<file path="config.mk">
export PLATFORM = asap7
export DESIGN_NAME = rggen_trigger_dispatcher
export DESIGN_NICKNAME = d
export VERILOG_FILES = /design/src/rtl/rggen_trigger_dispatcher_pkg.sv /design/src/rtl/rggen_round_robin_selector.sv /design/src/rtl/rggen_trigger_dispatcher.sv
export SDC_FILE = /design/constraint.sdc
export NUM_CORES = 1
export LEC_CHECK = 0
export BUFFER_PORTS_ARGS = -buffer_cell BUFx2_ASAP7_75t_R
export CORE_MARGIN = 1
export CORE_UTILIZATION = 55
export CORNER = TC
export DETAILED_ROUTE_END_ITERATION = 8
export GPL_ROUTABILITY_DRIVEN = 0
export GPL_TIMING_DRIVEN = 0
export PLACE_DENSITY = 0.95
export SLEW_MARGIN = 30
export SYNTH_ARGS = -nofsm -noshare
export SYNTH_HDL_FRONTEND = slang
export SYNTH_SLANG_ARGS = --single-unit
</file>
<file path="constraint.sdc">
# times in ps, capacitances in fF
create_clock -name i_clk -period 430 [get_ports i_clk]
set_input_delay 43 -clock i_clk [delete_from_list [all_inputs] [get_ports i_clk]]
set_output_delay 43 -clock i_clk [all_outputs]
set_load 0.5 [all_outputs]
</file>
<file path="src/rtl/rggen_trigger_dispatcher_pkg.sv">
// -----------------------------------------------------------------------------
// rggen_trigger_dispatcher_pkg
//
// Shared types for the trigger dispatcher and its round-robin selector.
//
// Contents:
//   state_e   - dispatcher FSM state (IDLE / ISSUE / WAIT), 2-bit encoded
// -----------------------------------------------------------------------------
package rggen_trigger_dispatcher_pkg;

  // IDLE : choose the next pending channel (if any)
  // ISSUE: command presented to the engine, waiting for i_cmd_ready
  // WAIT : command accepted, waiting for i_done (or timeout expiry)
  typedef enum logic [1:0] {
    ST_IDLE  = 2'd0,
    ST_ISSUE = 2'd1,
    ST_WAIT  = 2'd2
  } state_e;

endpackage : rggen_trigger_dispatcher_pkg

</file>
<file path="src/rtl/rggen_round_robin_selector.sv">
// -----------------------------------------------------------------------------
// rggen_round_robin_selector
//
// Purely combinational round-robin pick: starting at last_grant_i + 1 and
// wrapping modulo CHANNELS, return the first asserted request bit.
//
// Ports:
//   request_i     [CHANNELS]     request vector
//   last_grant_i  [INDEX_WIDTH]  index granted most recently
//   found_o       [1]            at least one request is asserted
//   index_o       [INDEX_WIDTH]  selected index (0 when found_o is low)
// -----------------------------------------------------------------------------
module rggen_round_robin_selector #(
  parameter  int CHANNELS    = 4,
  localparam int INDEX_WIDTH = $clog2(CHANNELS)
) (
  input  logic [CHANNELS-1:0]    request_i,
  input  logic [INDEX_WIDTH-1:0] last_grant_i,
  output logic                   found_o,
  output logic [INDEX_WIDTH-1:0] index_o
);

  // Walk the channels in priority order; the first hit latches found_o and
  // masks every later candidate. The loop bound is static, so this unrolls
  // into a plain priority chain.
  always_comb begin
    int unsigned cand;
    // NOTE: every output of a combinational block gets a default before any
    // conditional assignment, otherwise the tool infers a latch to hold it.
    found_o = 1'b0;
    index_o = '0;
    cand    = 0;
    for (int off = 1; off <= CHANNELS; off++) begin
      cand = (int'(last_grant_i) + off) % CHANNELS;
      if (!found_o && request_i[INDEX_WIDTH'(cand)]) begin
        found_o = 1'b1;
        index_o = INDEX_WIDTH'(cand);
      end
    end
  end

endmodule : rggen_round_robin_selector

</file>
<file path="src/rtl/rggen_trigger_dispatcher.sv">
// -----------------------------------------------------------------------------
// rggen_trigger_dispatcher
//
// Collects one-shot trigger pulses (one per channel, from write-trigger bit
// fields), latches them as pending, and dispatches them one at a time to a
// single shared engine over a valid/ready command handshake. After each
// accepted command it waits for i_done, optionally bounded by a timeout.
//
// Ports:
//   i_clk             clock
//   i_rst_n           asynchronous active-low reset
//   i_trigger         [CHANNELS]    single-cycle trigger pulses
//   o_cmd_valid       command request to the engine
//   i_cmd_ready       engine accepts command
//   o_cmd_index       [INDEX_WIDTH] channel being dispatched
//   i_done            engine completion pulse
//   o_busy            FSM not in IDLE
//   o_pending         [CHANNELS]    latched, not-yet-dispatched triggers
//   o_overflow        [CHANNELS]    sticky: trigger while already pending
//   i_overflow_clear  [CHANNELS]    per-channel clear for o_overflow
//   o_timeout         sticky timeout flag
//   i_timeout_clear   clear for o_timeout
// -----------------------------------------------------------------------------
module rggen_trigger_dispatcher
  import rggen_trigger_dispatcher_pkg::*;
#(
  parameter  int CHANNELS      = 4,
  parameter  int TIMEOUT       = 0,
  parameter  int TIMEOUT_WIDTH = 16,
  localparam int INDEX_WIDTH   = $clog2(CHANNELS)
) (
  input  logic                   i_clk,
  input  logic                   i_rst_n,
  input  logic [CHANNELS-1:0]    i_trigger,
  output logic                   o_cmd_valid,
  input  logic                   i_cmd_ready,
  output logic [INDEX_WIDTH-1:0] o_cmd_index,
  input  logic                   i_done,
  output logic                   o_busy,
  output logic [CHANNELS-1:0]    o_pending,
  output logic [CHANNELS-1:0]    o_overflow,
  input  logic [CHANNELS-1:0]    i_overflow_clear,
  output logic                   o_timeout,
  input  logic                   i_timeout_clear
);

  // Timeout is compiled out entirely when TIMEOUT == 0.
  localparam bit                     TO_EN   = (TIMEOUT > 0);
  localparam logic [TIMEOUT_WIDTH-1:0] TO_LAST =
    TIMEOUT_WIDTH'((TIMEOUT > 0) ? TIMEOUT - 1 : 0);
  // Last-grant starts at the top channel so channel 0 wins first after reset.
  localparam logic [INDEX_WIDTH-1:0]   LAST_GRANT_INIT = INDEX_WIDTH'(CHANNELS - 1);

  state_e                   state_q, state_d;
  logic [CHANNELS-1:0]      pending_q, pending_d;
  logic [CHANNELS-1:0]      overflow_q, overflow_d;
  logic [CHANNELS-1:0]      grant_clear;
  logic [INDEX_WIDTH-1:0]   index_q, index_d;
  logic [INDEX_WIDTH-1:0]   last_grant_q, last_grant_d;
  logic [INDEX_WIDTH-1:0]   sel_index;
  logic                     sel_found;
  logic                     handshake;
  logic                     timeout_expire;
  logic [TIMEOUT_WIDTH-1:0] count_q, count_d;
  logic                     timeout_q, timeout_d;

  // ---------------------------------------------------------------------------
  // Arbitration
  // ---------------------------------------------------------------------------
  rggen_round_robin_selector #(
    .CHANNELS (CHANNELS)
  ) u_selector (
    .request_i    (pending_q),
    .last_grant_i (last_grant_q),
    .found_o      (sel_found),
    .index_o      (sel_index)
  );

  // ---------------------------------------------------------------------------
  // Handshake / pending / overflow
  // ---------------------------------------------------------------------------
  assign handshake   = (state_q == ST_ISSUE) && i_cmd_ready;
  assign grant_clear = handshake ? (CHANNELS'(1) << index_q) : '0;

  // OR-ing the trigger in after the clear makes a trigger that lands in the
  // handshake cycle of its own channel re-arm it (set wins).
  assign pending_d = (pending_q & ~grant_clear) | i_trigger;

  // A retrigger in the handshake cycle opens a new pending period, so it is
  // not an overflow. Set takes priority over the W1C clear.
  assign overflow_d = (overflow_q & ~i_overflow_clear)
                    | (i_trigger & pending_q & ~grant_clear);

  // ---------------------------------------------------------------------------
  // Timeout: counter runs only in WAIT; i_done in the expiry cycle wins.
  // ---------------------------------------------------------------------------
  assign timeout_expire = TO_EN && (state_q == ST_WAIT) && !i_done
                       && (count_q == TO_LAST);

  always_comb begin
    count_d = count_q;
    if (handshake) begin
      count_d = '0;
    end else if (TO_EN && (state_q == ST_WAIT)) begin
      count_d = count_q + TIMEOUT_WIDTH'(1);
    end
  end

  assign timeout_d = timeout_expire | (timeout_q & ~i_timeout_clear);

  // ---------------------------------------------------------------------------
  // Index / last-grant tracking
  // ---------------------------------------------------------------------------
  // The index is latched only when leaving IDLE, so it stays frozen under any
  // amount of backpressure in ISSUE regardless of new triggers.
  always_comb begin
    index_d = index_q;
    if ((state_q == ST_IDLE) && sel_found) begin
      index_d = sel_index;
    end
  end

  assign last_grant_d = handshake ? index_q : last_grant_q;

  // ---------------------------------------------------------------------------
  // FSM: state register
  // ---------------------------------------------------------------------------
  // NOTE: sequential state is always written with non-blocking assignments so
  // every register samples its inputs from the same pre-edge values.
  always_ff @(posedge i_clk or negedge i_rst_n) begin
    if (!i_rst_n) begin
      state_q <= ST_IDLE;
    end else begin
      state_q <= state_d;
    end
  end

  // ---------------------------------------------------------------------------
  // FSM: next-state logic
  // ---------------------------------------------------------------------------
  always_comb begin
    state_d = state_q;
    unique case (state_q)
      ST_IDLE: begin
        if (sel_found) state_d = ST_ISSUE;
      end
      ST_ISSUE: begin
        // i_done is deliberately ignored here: no command is outstanding yet.
        if (i_cmd_ready) state_d = ST_WAIT;
      end
      ST_WAIT: begin
        if (i_done || timeout_expire) state_d = ST_IDLE;
      end
      default: state_d = ST_IDLE;
    endcase
  end

  // ---------------------------------------------------------------------------
  // FSM: output logic
  // ---------------------------------------------------------------------------
  always_comb begin
    o_cmd_valid = (state_q == ST_ISSUE);
    o_busy      = (state_q != ST_IDLE);
  end

  // ---------------------------------------------------------------------------
  // Datapath registers
  // ---------------------------------------------------------------------------
  // NOTE: all of these are control/status flops, not storage arrays, so each
  // one gets an explicit async reset value; an abandoned command must leave
  // nothing pending or flagged behind.
  always_ff @(posedge i_clk or negedge i_rst_n) begin
    if (!i_rst_n) begin
      pending_q    <= '0;
      overflow_q   <= '0;
      index_q      <= '0;
      last_grant_q <= LAST_GRANT_INIT;
      count_q      <= '0;
      timeout_q    <= 1'b0;
    end else begin
      pending_q    <= pending_d;
      overflow_q   <= overflow_d;
      index_q      <= index_d;
      last_grant_q <= last_grant_d;
      count_q      <= count_d;
      timeout_q    <= timeout_d;
    end
  end

  assign o_cmd_index = index_q;
  assign o_pending   = pending_q;
  assign o_overflow  = overflow_q;
  assign o_timeout   = timeout_q;

endmodule : rggen_trigger_dispatcher

</file>
Word-level counts from Yosys, hierarchy flattened:

Cells that the tools add are included.

* logic and storage cells: 62
* bits in latches: 0
* memory bits (read-only): 0
* memories kept: 0
* memory bits (writable): 0
* register bits: 15
* input port bits: 13
* output and inout bits: 13

* bitwise gates (word level): 10
* multiply operators: 0
* muxes and demuxes: 21
* reduce and logical (&&, ||, !) cells: 11
* order comparisons: 4
* shift-type cells: 1
* $add $sub $neg: 4
* eq/ne operators: 5
* divide/modulo/power cells: 0

Operator list (number)
* $and A4 B4 Y4: 4
* $mux W2: 7
* $lt A2 B3 Y1 const B: 4
* $bmux W1 S2: 4
* $mux W1: 8
* $not A4 Y4: 2
* $or A4 B4 Y4: 2
* $pmux W2 S3: 1
* $logic_and A1 B1 Y1: 5
* $add A2 B1 Y2 const B: 2
* $add A2 B2 Y2 const B: 2
* $mux W4: 1
* $ne A2 B2 Y1 const B: 2
* $shl A1 B2 Y4 const A: 1
* $logic_not A1 Y1: 3
* $reduce_and A3 Y1: 1
* $eq A2 B1 Y1 const B: 1
* $eq A2 B2 Y1 const B: 1
* $logic_not A2 Y1: 1
* $ne A2 B1 Y1 const B: 1
* $reduce_bool A2 Y1: 1
* $and A1 B1 Y1: 1
* $not A1 Y1: 1

Longest topological paths before layout:

Gate-level depths: netlist of the first run.

* depth in word-level cells: 15
* gate-level depth with buffers: 6
* mapped depth without buffers: 5

By module:

A second synthesis of the first run with hierarchy kept.

* cell total of the unflattened synthesis: 83
* area, all modules: 11.270 um^2

By module, submodules not included
* rggen_trigger_dispatcher: cells each 67, instances 1, area each 9.973 um^2
* rggen_round_robin_selector: cells each 16, instances 1, area each 1.298 um^2

Worst setup path before layout of the first run:

OpenSTA, ideal clock, no wires.

* path kind: register to register
* start: register pending_q[0] (netlist: o_pending[0])
* end: register index_q[0] (netlist: o_cmd_index[0])
* setup slack: 219.7 ps
* clock period less this slack: 210.3 ps
* required time: 405.4 ps
* buffers on the path: 0
* setup time: 24.6 ps
* stages on the path, launching flop included: 6
* arrival time: 185.7 ps
* cells stage by stage: DFFASRHQNx1 INVx3 OR3x1 OA211x2 AO21x1 OAI21x1

* longest elaborated chain between the ends: 13
* elaborated cells between the ends (all ways): 23
* those cells by class: mux: 16; reduce/logical: 7

Ends and longest elaborated chain
* start, declared: RTL line rggen_trigger_dispatcher.sv:55 `logic [CHANNELS-1:0] pending_q, pending_d;`
* start signal, assigned: RTL line rggen_trigger_dispatcher.sv:181 `pending_q <= pending_d;`
* $bmux W1 S2: RTL line rggen_round_robin_selector.sv:35 `if (!found_o && request_i[INDEX_WIDTH'(cand)]) begin`
* $mux W1 (not written as such): RTL line rggen_round_robin_selector.sv:35
* $mux W1: RTL line rggen_round_robin_selector.sv:35
* $logic_not A1 Y1: RTL line rggen_round_robin_selector.sv:35
* $logic_and A1 B1 Y1: RTL line rggen_round_robin_selector.sv:35
* $mux W1: RTL line rggen_round_robin_selector.sv:35
* $logic_not A1 Y1: RTL line rggen_round_robin_selector.sv:35
* $logic_and A1 B1 Y1: RTL line rggen_round_robin_selector.sv:35
* $mux W1: RTL line rggen_round_robin_selector.sv:35
* $logic_not A1 Y1: RTL line rggen_round_robin_selector.sv:35
* $logic_and A1 B1 Y1: RTL line rggen_round_robin_selector.sv:35
* $mux W1: RTL line rggen_round_robin_selector.sv:35
* $logic_and A1 B1 Y1: RTL line rggen_trigger_dispatcher.sv:118 `if ((state_q == ST_IDLE) && sel_found) begin`
* end signal, assigned: RTL line rggen_trigger_dispatcher.sv:183 `index_q <= index_d;`
* end, declared: RTL line rggen_trigger_dispatcher.sv:58 `logic [INDEX_WIDTH-1:0] index_q, index_d;`

Several ways; a longest one is shown, not always the timed one. The select of a mux whose other input is x is not followed.
A chain may end at the register's enable or synchronous reset.

Worst setup path in the final report of the first run:

* start: register state_q[0]
* end: output port o_cmd_valid

* longest elaborated chain between the ends: 1

Ends and longest elaborated chain
* start, declared: RTL line rggen_trigger_dispatcher.sv:54 `state_e state_q, state_d;`
* start signal, assigned: RTL line rggen_trigger_dispatcher.sv:134 `state_q <= state_d;`
* $eq A2 B1 Y1: RTL line rggen_trigger_dispatcher.sv:162 `o_cmd_valid = (state_q == ST_ISSUE);`
* end, declared: RTL line rggen_trigger_dispatcher.sv:35 `output logic o_cmd_valid,`

No other way between the ends.

==> qor.csv, run 1 <==
metric,value,unit
setup_tns,0,ps
drc,0,
cts-resized-gates,0,
cts.sinks,15,
worst_setup_path_start_kind,flip-flop,
h-tree-depth,1,
boundaryPins,26,
drv_slew,0,
grt_max_degree,16,
path_delay_family,flip-flops,
die-area,43.3,um^2
power_density,11600,mW/mm^2
setup_slack,194,ps
avgViaCountPerCell,5.70,
wl_per_cell,1.47,um
crit_type,flip-flop to output pin,
dieWidth,6.58,um
cts_setup_buffers,0,
postRouteAntennaNets,0,
cts_made_buffers,3,
synth_fa_ha_area_frac,0,
r2r_slack,209,ps
ys_warn_count,1,
chipHeight,6.58,um
via_count,901,
hpwl,189,um
num_rows,16,
place_ws,209,ps
grt_use_total,0.0698,
rr_startpoint,state_q[0]$_DFFE_PN0P_,
yosys_register_bits,15,
rsz0062_at_grt,false,
ir_worst_vdd,4.27,mV
area_growth,32.4,%
crit_chain,"INVx1, AND2x2, BUFx2",
core,19.6,um^2
grt_overflow,0,
drive_above_1_share,0.389,
port_buffers,25,
synth-xor-area-share,0.0139,
fin_crit_sh,0.550,
slowest_delay,79,ps
synth.distinct_cells,25,
synth_compound_area_frac,0.231,
hold_start,i_timeout_clear,
setup_viol_count_final,0,
clock_latency,43,ps
syn_area,11.5,um^2
synth_comb_area_leader,compound AO/OA/AOI/OAI gates,
fin_crit,236,ps
cp-end-kind,output pin,
hold_depth,2,
syn_inst,82,
synthSimpleGateAreaFrac,0.171,
status,finished clean,
crit_buf_inv,2,
start_util,0.589,
worstPathArrival,193,ps
syn_avg_cell_area,0.141,um^2
r2r_end,o_overflow[3]$_DFF_PN0_,
cts_root_buffer,BUFx2,
path_max_fanout,4,
layout.nets,140,
clock-skew-final,3.29,ps
synth-async-reset-ratio,1.00,
leakagePower,10.4,nW
routed_wl,233,um
drt_iter0_markers,32,
reg2reg_depth,5,
tritoncts,built,
slowest_stage,DFFASRHQNx1,
hold_violations,0,
seq_area_frac_synth,0.493,
cts.clk_slew.worst_paths,26,ps
fmaxAchievable,4230,MHz
firstDrtPassIters,2,
grt_pass1_wl,371,um
grt_pass1_vias,947,
synth_flop_cell,DFFASRHQNx1,
min_path_type,input port to flip-flop,
critPathRequiredTime,387,ps
cap_violations,0,
hold_end,o_timeout$_DFF_PN0_,
slew_headroom,0.785,
antenna_cells,0,
clockBufferDepth,2,
tightest_slew,68.7,ps
[synthesized netlist by cell type (2+ instances only)]
cell,count,area (um^2)
AND2x2,2,0.175
AND3x1,2,0.175
AO21x1,6,0.525
AO22x2,2,0.292
AO32x1,2,0.233
AOI21x1,4,0.467
DFFASRHQNx1,15,5.69
INVx1,18,0.787
NAND2x1,5,0.437
NOR2x1,3,0.262
OA211x2,2,0.233
OA21x2,2,0.204
OR2x2,6,0.525
OR3x1,2,0.175
[sequential cells by signal, indices dropped and copies added, names as in the netlist]
register,count
o_timeout,1
last_grant_q,2
o_pending,4
state_q,2
o_cmd_index,2
o_overflow,4
[worst max-delay path by stage]
| stage | from | endpoint | slack, ps | cells past startpoint |
|---|---|---|---|---|
| floorplan | o_pending[0]$_DFF_PN0_ | o_cmd_index[0]$_DFFE_PN0P_ | 220 | 5 |
| global placement | o_pending[0]$_DFF_PN0_ | o_cmd_index[0]$_DFFE_PN0P_ | 212 | 5 |
| detailed placement | o_pending[0]$_DFF_PN0_ | o_cmd_index[0]$_DFFE_PN0P_ | 209 | 5 |
| CTS | state_q[0]$_DFFE_PN0P_ | o_cmd_valid | 194 | 3 |
| global route | state_q[0]$_DFFE_PN0P_ | o_cmd_valid | 188 | 3 |
| finish | state_q[0]$_DFFE_PN0P_ | o_cmd_valid | 194 | 3 |
[routing by layer]
metal | global-route usage | wire length [um]
M2 | 0.113 | 68
M3 | 0.150 | 125
M4 | 0.0307 | 20
M5 | 0.0497 | 18
M6 | 0 | 0
M7 | 0 | 0
[per-stage QoR]
stage	instances	util	total power [mW]	area (um^2)	hold slack, ps
after global routing	158	0.779	0.184	15.3	3.46
final	158	0.779	0.178	15.3	5.45
after floorplan	96	-	0.134	12.1	16.3
after detailed placement	153	0.760	0.156	14.9	52.5
after global placement	153	0.760	0.153	14.9	52.0
after CTS	157	0.775	0.177	15.2	0.0571
[report_power, final]
part	leakage (nW)	internal, mW	total, mW	switching, mW
registers	2.80	0.0563	0.0709	0.0145
clock network	0.273	0.00946	0.0224	0.0129
logic	7.30	0.0442	0.0843	0.0401
[cell usage in the layout, fill, tap and decap left out, types with 2 or more instances in the layout]
master,netlist,routed
DFFASRHQNx1,15,15
TIEHIx1,1,15
AOI21x1,4,4
AND2x2,2,2
AND3x1,2,2
NAND2x1,5,5
AO21x1,6,6
INVx1,18,18
AO32x1,2,2
OR2x2,6,6
AO22x2,2,2
OR3x1,2,2
OA211x2,2,2
OA21x2,2,2
BUFx2,0,30
NOR2x1,3,3
[what timing repair did]
item	in CTS	in global routing
endpoints found under the setup margin	0	0
hold buffers	0	1
endpoints found under the hold margin	0	11
[cell families after synthesis]
group                     Yosys count
xor gates and xnor gates            1
other                               1
and+or+nand+nor                    22
DFF                                15
buffers and inverters              20
AOI/OAI and AO/OA                  23
[final cells by class]
class                           count  area (um^2)
Tap cell                           32        0.933
Inverter                           19        0.860
Buffer                              1        0.146
Tie cell                           15        0.656
Sequential cell                    15         5.69
Multi-Input combinational cell     46         4.80
Fill cell                         114         4.33
Timing Repair Buffer               26         1.90
Clock buffer                        4        0.292
Note: power is estimated with default switching activity, not from simulation.
==> run 2, diff against run 1 <==
Settings changed: ABC_AREA set to 1, CORE_UTILIZATION 55 to 54, PLACE_DENSITY 0.95 to 0.92.
Clock period 430 ps to 240 ps, I/O delays scaled along.
==> run 2 against run 1 <==
  * The run now ends with negative setup slack unresolved
  * Total power grew to 2.7 times the previous value
  * Flip-flop and latch count unchanged
  * Highest routed layer unchanged
  * Clock skew increased by 0.88 ps
==> qor.csv, run 2 <==
metric,value,unit
clock-skew-final,4.17,ps
synth_most_common_cell,NAND2x1,
postRouteAntennaNets,0,
worst_setup_path_start_kind,flip-flop,
grt_pass1_wl,591,um
m3_length,213,um
post-place-cells,185,
fin_crit,257,ps
final_cells,215,
setup_tns,-34.8,ps
cts.sinks,15,
firstDrtPassIters,4,
min_path_type,input port to flip-flop,
wl_m2,116,um
synthSimpleGateAreaFrac,0.304,
seq_area_frac_synth,0.392,
power_density,23100,mW/mm^2
drive_above_1_share,0.413,
setup_slack,-17.4,ps
r2r_slack,-17,ps
synth_comb_area_leader,simple AND/OR/NAND/NOR gates,
power,0.480,mW
wl_m4,42,um
rr_startpoint,last_grant_q[0]$_DFFE_PN1P_,
slew_headroom,0.783,
boundaryPins,26,
synth-xor-area-share,0.0221,
path_delay_family,buffers and inverters,
via_count,1292,
routed_wl,394,um
dieWidth,7.18,um
worstPathArrival,283,ps
violations,negative setup slack,
r2r_end,o_cmd_index[0]$_DFFE_PN0P_,
fin_util,0.835,
yosys.area.top_type,DFFASRHQNx1,
syn_area,14.5,um^2
start_util,0.582,
slowest_delay,64,ps
hpwl,221,um
synth_fa_ha_area_frac,0,
h-tree-depth,1,
yosys_register_bits,15,
crit_buf_inv,3,
avgViaCountPerCell,6.01,
hold_start,i_overflow_clear[2],
finalHoldWorstSlack,2.95,ps
status,finished with violations,
cts_made_buffers,3,
tritoncts,built,
final_common_cell,BUFx2,
ir_worst_vdd,12.4,mV
path_max_fanout,8,
fmaxAchievable,3880,MHz
synth_flop_cell,DFFASRHQNx1,
synth-async-reset-ratio,1.00,
grt_max_degree,14,
grt_pass1_vias,1242,
clock_latency,44,ps
hold_depth,3,
synth_top_area_frac,0.392,
synth_compound_area_frac,0.183,
clockBufferDepth,2,
syn_inst,110,
port_buffers,25,
ys_warn_count,1,
synth.distinct_cells,22,
cts_root_buffer,BUFx2,
reg2reg_depth,9,
crit_type,flip-flop to flip-flop,
cp-end-kind,flip-flop,
hold_end,o_overflow[2]$_DFF_PN0_,
num_rows,18,
wl_per_cell,1.83,um
syn_avg_cell_area,0.132,um^2
cts.clk_slew.worst_paths,30,ps
setup_viol_count_final,2,
cap_violations,0,
chipHeight,7.18,um
synth.area.top_cells,"DFFASRHQNx1, NAND2x1, NOR2x1, INVx1, OAI21x1",
drv_slew,0,
critPathRequiredTime,266,ps
hold_violations,0,
antenna_cells,0,
rsz0062_at_grt,true,
fin_crit_sh,1.07,
core,24.9,um^2
grt_overflow,0,
layout_common_cells,"BUFx2, INVx1, NAND2x1, DFFASRHQNx1, TIEHIx1",
drc,0,
slowest_stage,DFFASRHQNx1,
yosys-top-cells-count,"NAND2x1, INVx1, NOR2x1",
layout.nets,193,
area_growth,43.4,%
leakagePower,15.6,nW
die-area,51.6,um^2
grt_use_total,0.0933,
drt_iter0_markers,11,
crit_chain,"BUFx12, INVx11, NAND2x2, NAND2x2, AND2x4, AOI21x1, BUFx6f, OAI21x1, OAI21x1",
tightest_slew,69.4,ps
run 2: cell count changes in the layout (fill, tap and decap cells not counted), sizes merged, moves of 3 or more:
cell	previous run	this run
BUF	31	57
NAND2	5	24
NOR2	3	17
OAI21	1	7
OR2	6	1
OAI22	0	4
AO22	3	0
run 2: metrics by stage:
step,instance area [um^2],worst slack (ps)
floorplan,15.1,-0.664
global placement,18.0,-15.8
detailed placement,18.0,-23.8
CTS,20.4,-10.6
global route,20.8,-26.3
finish,20.8,-17.4
run 2: layout make-up:
cell class | count | area [um^2]
buffer | 2 | 0.306
clock buffer | 4 | 0.292
fill | 85 | 4.13
inverter | 21 | 1.06
multi-input combinational | 71 | 7.84
sequential | 15 | 5.69
tap | 36 | 1.05
tie | 15 | 0.656
timing repair buffer | 51 | 3.91
run 2: timing repair:
item                       CTS  global route
pin swaps                    6             1
gates resized for setup      7             1
setup buffers                8             1
hold buffers                13             4
setup endpoints to repair    2             8
hold endpoints to repair    25             4
run 2: tightest hold or removal path: cells and delay by family:
kind | cells | cell delay [ps]
buffers and inverters | 2 | 31
AO/OA/AOI/OAI | 1 | 9
run 2: kinds of logic after synthesis:
family,after synthesis
and+or+nand+nor,46
AOI/OAI and AO/OA,23
buffers and inverters,23
DFF,15
xor gates and xnor gates,2
other,1
run 2: where the power goes:
part	switching (mW)	leakage [nW]	internal, mW
Sequential	0.0241	2.77	0.101
Clock	0.0252	0.273	0.0170
Combinational	0.178	12.5	0.134
Total	0.228	15.6	0.252
run 2: how the worst max path moves through the flow:
stage | from | end | slack, ps | depth (start not counted)
2_1_floorplan | last_grant_q[0]$_DFFE_PN1P_ | o_cmd_index[1]$_DFFE_PN0P_ | -0.7 | 9
3_3_place_gp | last_grant_q[0]$_DFFE_PN1P_ | o_cmd_index[1]$_DFFE_PN0P_ | -16 | 8
3_5_place_dp | last_grant_q[0]$_DFFE_PN1P_ | o_cmd_index[1]$_DFFE_PN0P_ | -24 | 8
4_1_cts | last_grant_q[0]$_DFFE_PN1P_ | o_cmd_index[0]$_DFFE_PN0P_ | -11 | 9
5_1_grt | last_grant_q[0]$_DFFE_PN1P_ | o_cmd_index[0]$_DFFE_PN0P_ | -26 | 9
6_report | last_grant_q[0]$_DFFE_PN1P_ | o_cmd_index[0]$_DFFE_PN0P_ | -17 | 9
run 2: per-layer routing:
metal,vias to the layer above,track usage,part of all wire
M1,460,-,-
M2,695,0.165,0.29
M3,113,0.224,0.54
M4,24,0.0279,0.11
M5,0,0.0302,0.053
M6,0,0,0
M7,-,0,0
==> run 3, diff against run 2 <==
Settings changed: CORE_MARGIN 1 to 2, CORE_UTILIZATION 54 to 56, CTS_BUF_LIST set to BUFx8_ASAP7_75t_R, PLACE_DENSITY 0.92 to 0.94, RECOVER_POWER set to 100.
==> run 3 against run 2 <==
  * Register-to-register slack better by 5 ps
  * Flip-flop and latch count unchanged
  * Largest cell class unchanged
  * Critical path type unchanged
  * The flow still finishes with violations (negative setup slack)
  * Combinational power down 1%
==> qor.csv, run 3 (same netlist as run 2, synthesis figures left out) <==
metric,value,unit
status,finished with violations,
violations,negative setup slack,
setup_tns,-29.6,ps
routed_wl,407,um
cp-end-kind,flip-flop,
hpwl,252,um
postPlaceCellArea,18.0,um^2
drt_iter0_markers,30,
chipHeight,9.09,um
drc,0,
die-area,82.6,um^2
crit_buf_inv,3,
fin_crit_sh,1.05,
fin_util,0.833,
cts.sinks,15,
grt_pass1_vias,1173,
place_ws,-20.1,ps
postRouteAntennaNets,0,
path_delay_family,buffers and inverters,
dieWidth,9.09,um
port_buffers,25,
cts.clk_slew.worst_paths,13,ps
firstDrtPassIters,4,
grt_overflow,0,
tightest_slew,72.8,ps
cts_root_buffer,BUFx8,
worstPathArrival,278,ps
ir_worst_vdd,11.9,mV
clock_latency,43,ps
min_path_type,input port to async pin,
hold_violations,0,
slowest_stage,DFFASRHQNx1,
path_max_fanout,6,
slowest_delay,61,ps
avgViaCountPerCell,6.19,
m3_length,220,um
boundaryPins,26,
worst_setup_path_start_kind,flip-flop,
wl_m2,108,um
tritoncts,built,
wl_m4,57,um
grt_max_degree,16,
power,0.502,mW
power_density,24700,mW/mm^2
num_rows,18,
critPathRequiredTime,265,ps
core,24.4,um^2
slew_headroom,0.773,
cap_violations,0,
fmaxAchievable,3960,MHz
grt_use_total,0.0647,
start_util,0.594,
area_growth,40.1,%
drv_slew,0,
drive_above_1_share,0.365,
crit_chain,"BUFx12, INVx11, NAND2x2, NAND2x2, AND2x4, AOI21x1, BUFx3, OAI21x1, OAI21x1",
final_area,20.3,um^2
leakagePower,15.4,nW
final_common_cell,BUFx2,
fin_crit,253,ps
layout_common_cells,"BUFx2, INVx1, NAND2x1",
rsz0062_at_grt,true,
setup_viol_count_final,6,
layout.nets,184,
antenna_cells,0,
crit_type,flip-flop to flip-flop,
clockBufferDepth,2,
grt_pass1_wl,636,um
setup_slack,-12.7,ps
wl_per_cell,1.98,um
h-tree-depth,1,
clock-skew-final,1.08,ps
cts_made_buffers,3,
via_count,1275,
==> run 3: cell types whose count changed in the layout (fill, tap and decap cells not counted), sizes merged <==
cell | previous run | this run
BUF | 57 | 47
INV | 21 | 22
==> run 3: repair_timing <==
| item | in CTS | in global routing |
|---|---|---|
| setup endpoints to repair | 2 | 7 |
| cloned | 0 | 0 |
| setup buffers | 10 | 0 |
| pin swaps | 9 | 2 |
| hold buffers | 7 | 0 |
| resized for setup | 6 | 1 |
| endpoints found under the hold margin | 21 | 0 |
==> run 3: final timing paths <==
check	depth (start not counted)	slack, ps	start	end
worst max-delay path	9	-13	last_grant_q[0]$_DFFE_PN1P_	o_cmd_index[0]$_DFFE_PN0P_
worst min-delay path	2	3	i_rst_n	o_pending[1]$_DFF_PN0_
worst max register to register	9	-13	last_grant_q[0]$_DFFE_PN1P_	o_cmd_index[0]$_DFFE_PN0P_
worst min register to register	1	58	o_overflow[3]$_DFF_PN0_	o_overflow[3]$_DFF_PN0_
max in group asynchronous	2	198	i_rst_n	last_grant_q[1]$_DFFE_PN1P_
min in group i_clk	3	5	i_trigger[2]	o_overflow[2]$_DFF_PN0_
==> run 3: area by class of cell <==
type	count	area [um^2]
Clock inverter	1	0.0437
Buffer	2	0.306
Timing Repair Buffer	42	3.27
Inverter	21	1.06
Clock buffer	3	0.525
Tap cell	36	1.05
Sequential cell	15	5.69
Multi-Input combinational cell	71	7.73
Tie cell	15	0.656
Fill cell	86	4.08
==> run 3: where the power goes <==
group          total (mW)  switching, mW  internal, mW
clock              0.0684         0.0252        0.0432
combinational       0.308          0.174         0.133
sequential          0.126         0.0237         0.102
==> run 3: through the flow <==
stage / std cells / hold slack (ps)
final: 206 / 2.74
after global routing: 206 / 3.55
after CTS: 206 / 1.77
after detailed placement: 185 / 32.9
after global placement: 185 / 32.8
after floorplan: 124 / -2.67
==> run 3: per-layer routing <==
metal / track usage / vias up
M2: 0.114 / 660
M5: 0.0191 / 2
M4: 0.0311 / 27
M1: - / 442
M7: 0 / -
M6: 0 / 2
M3: 0.147 / 142
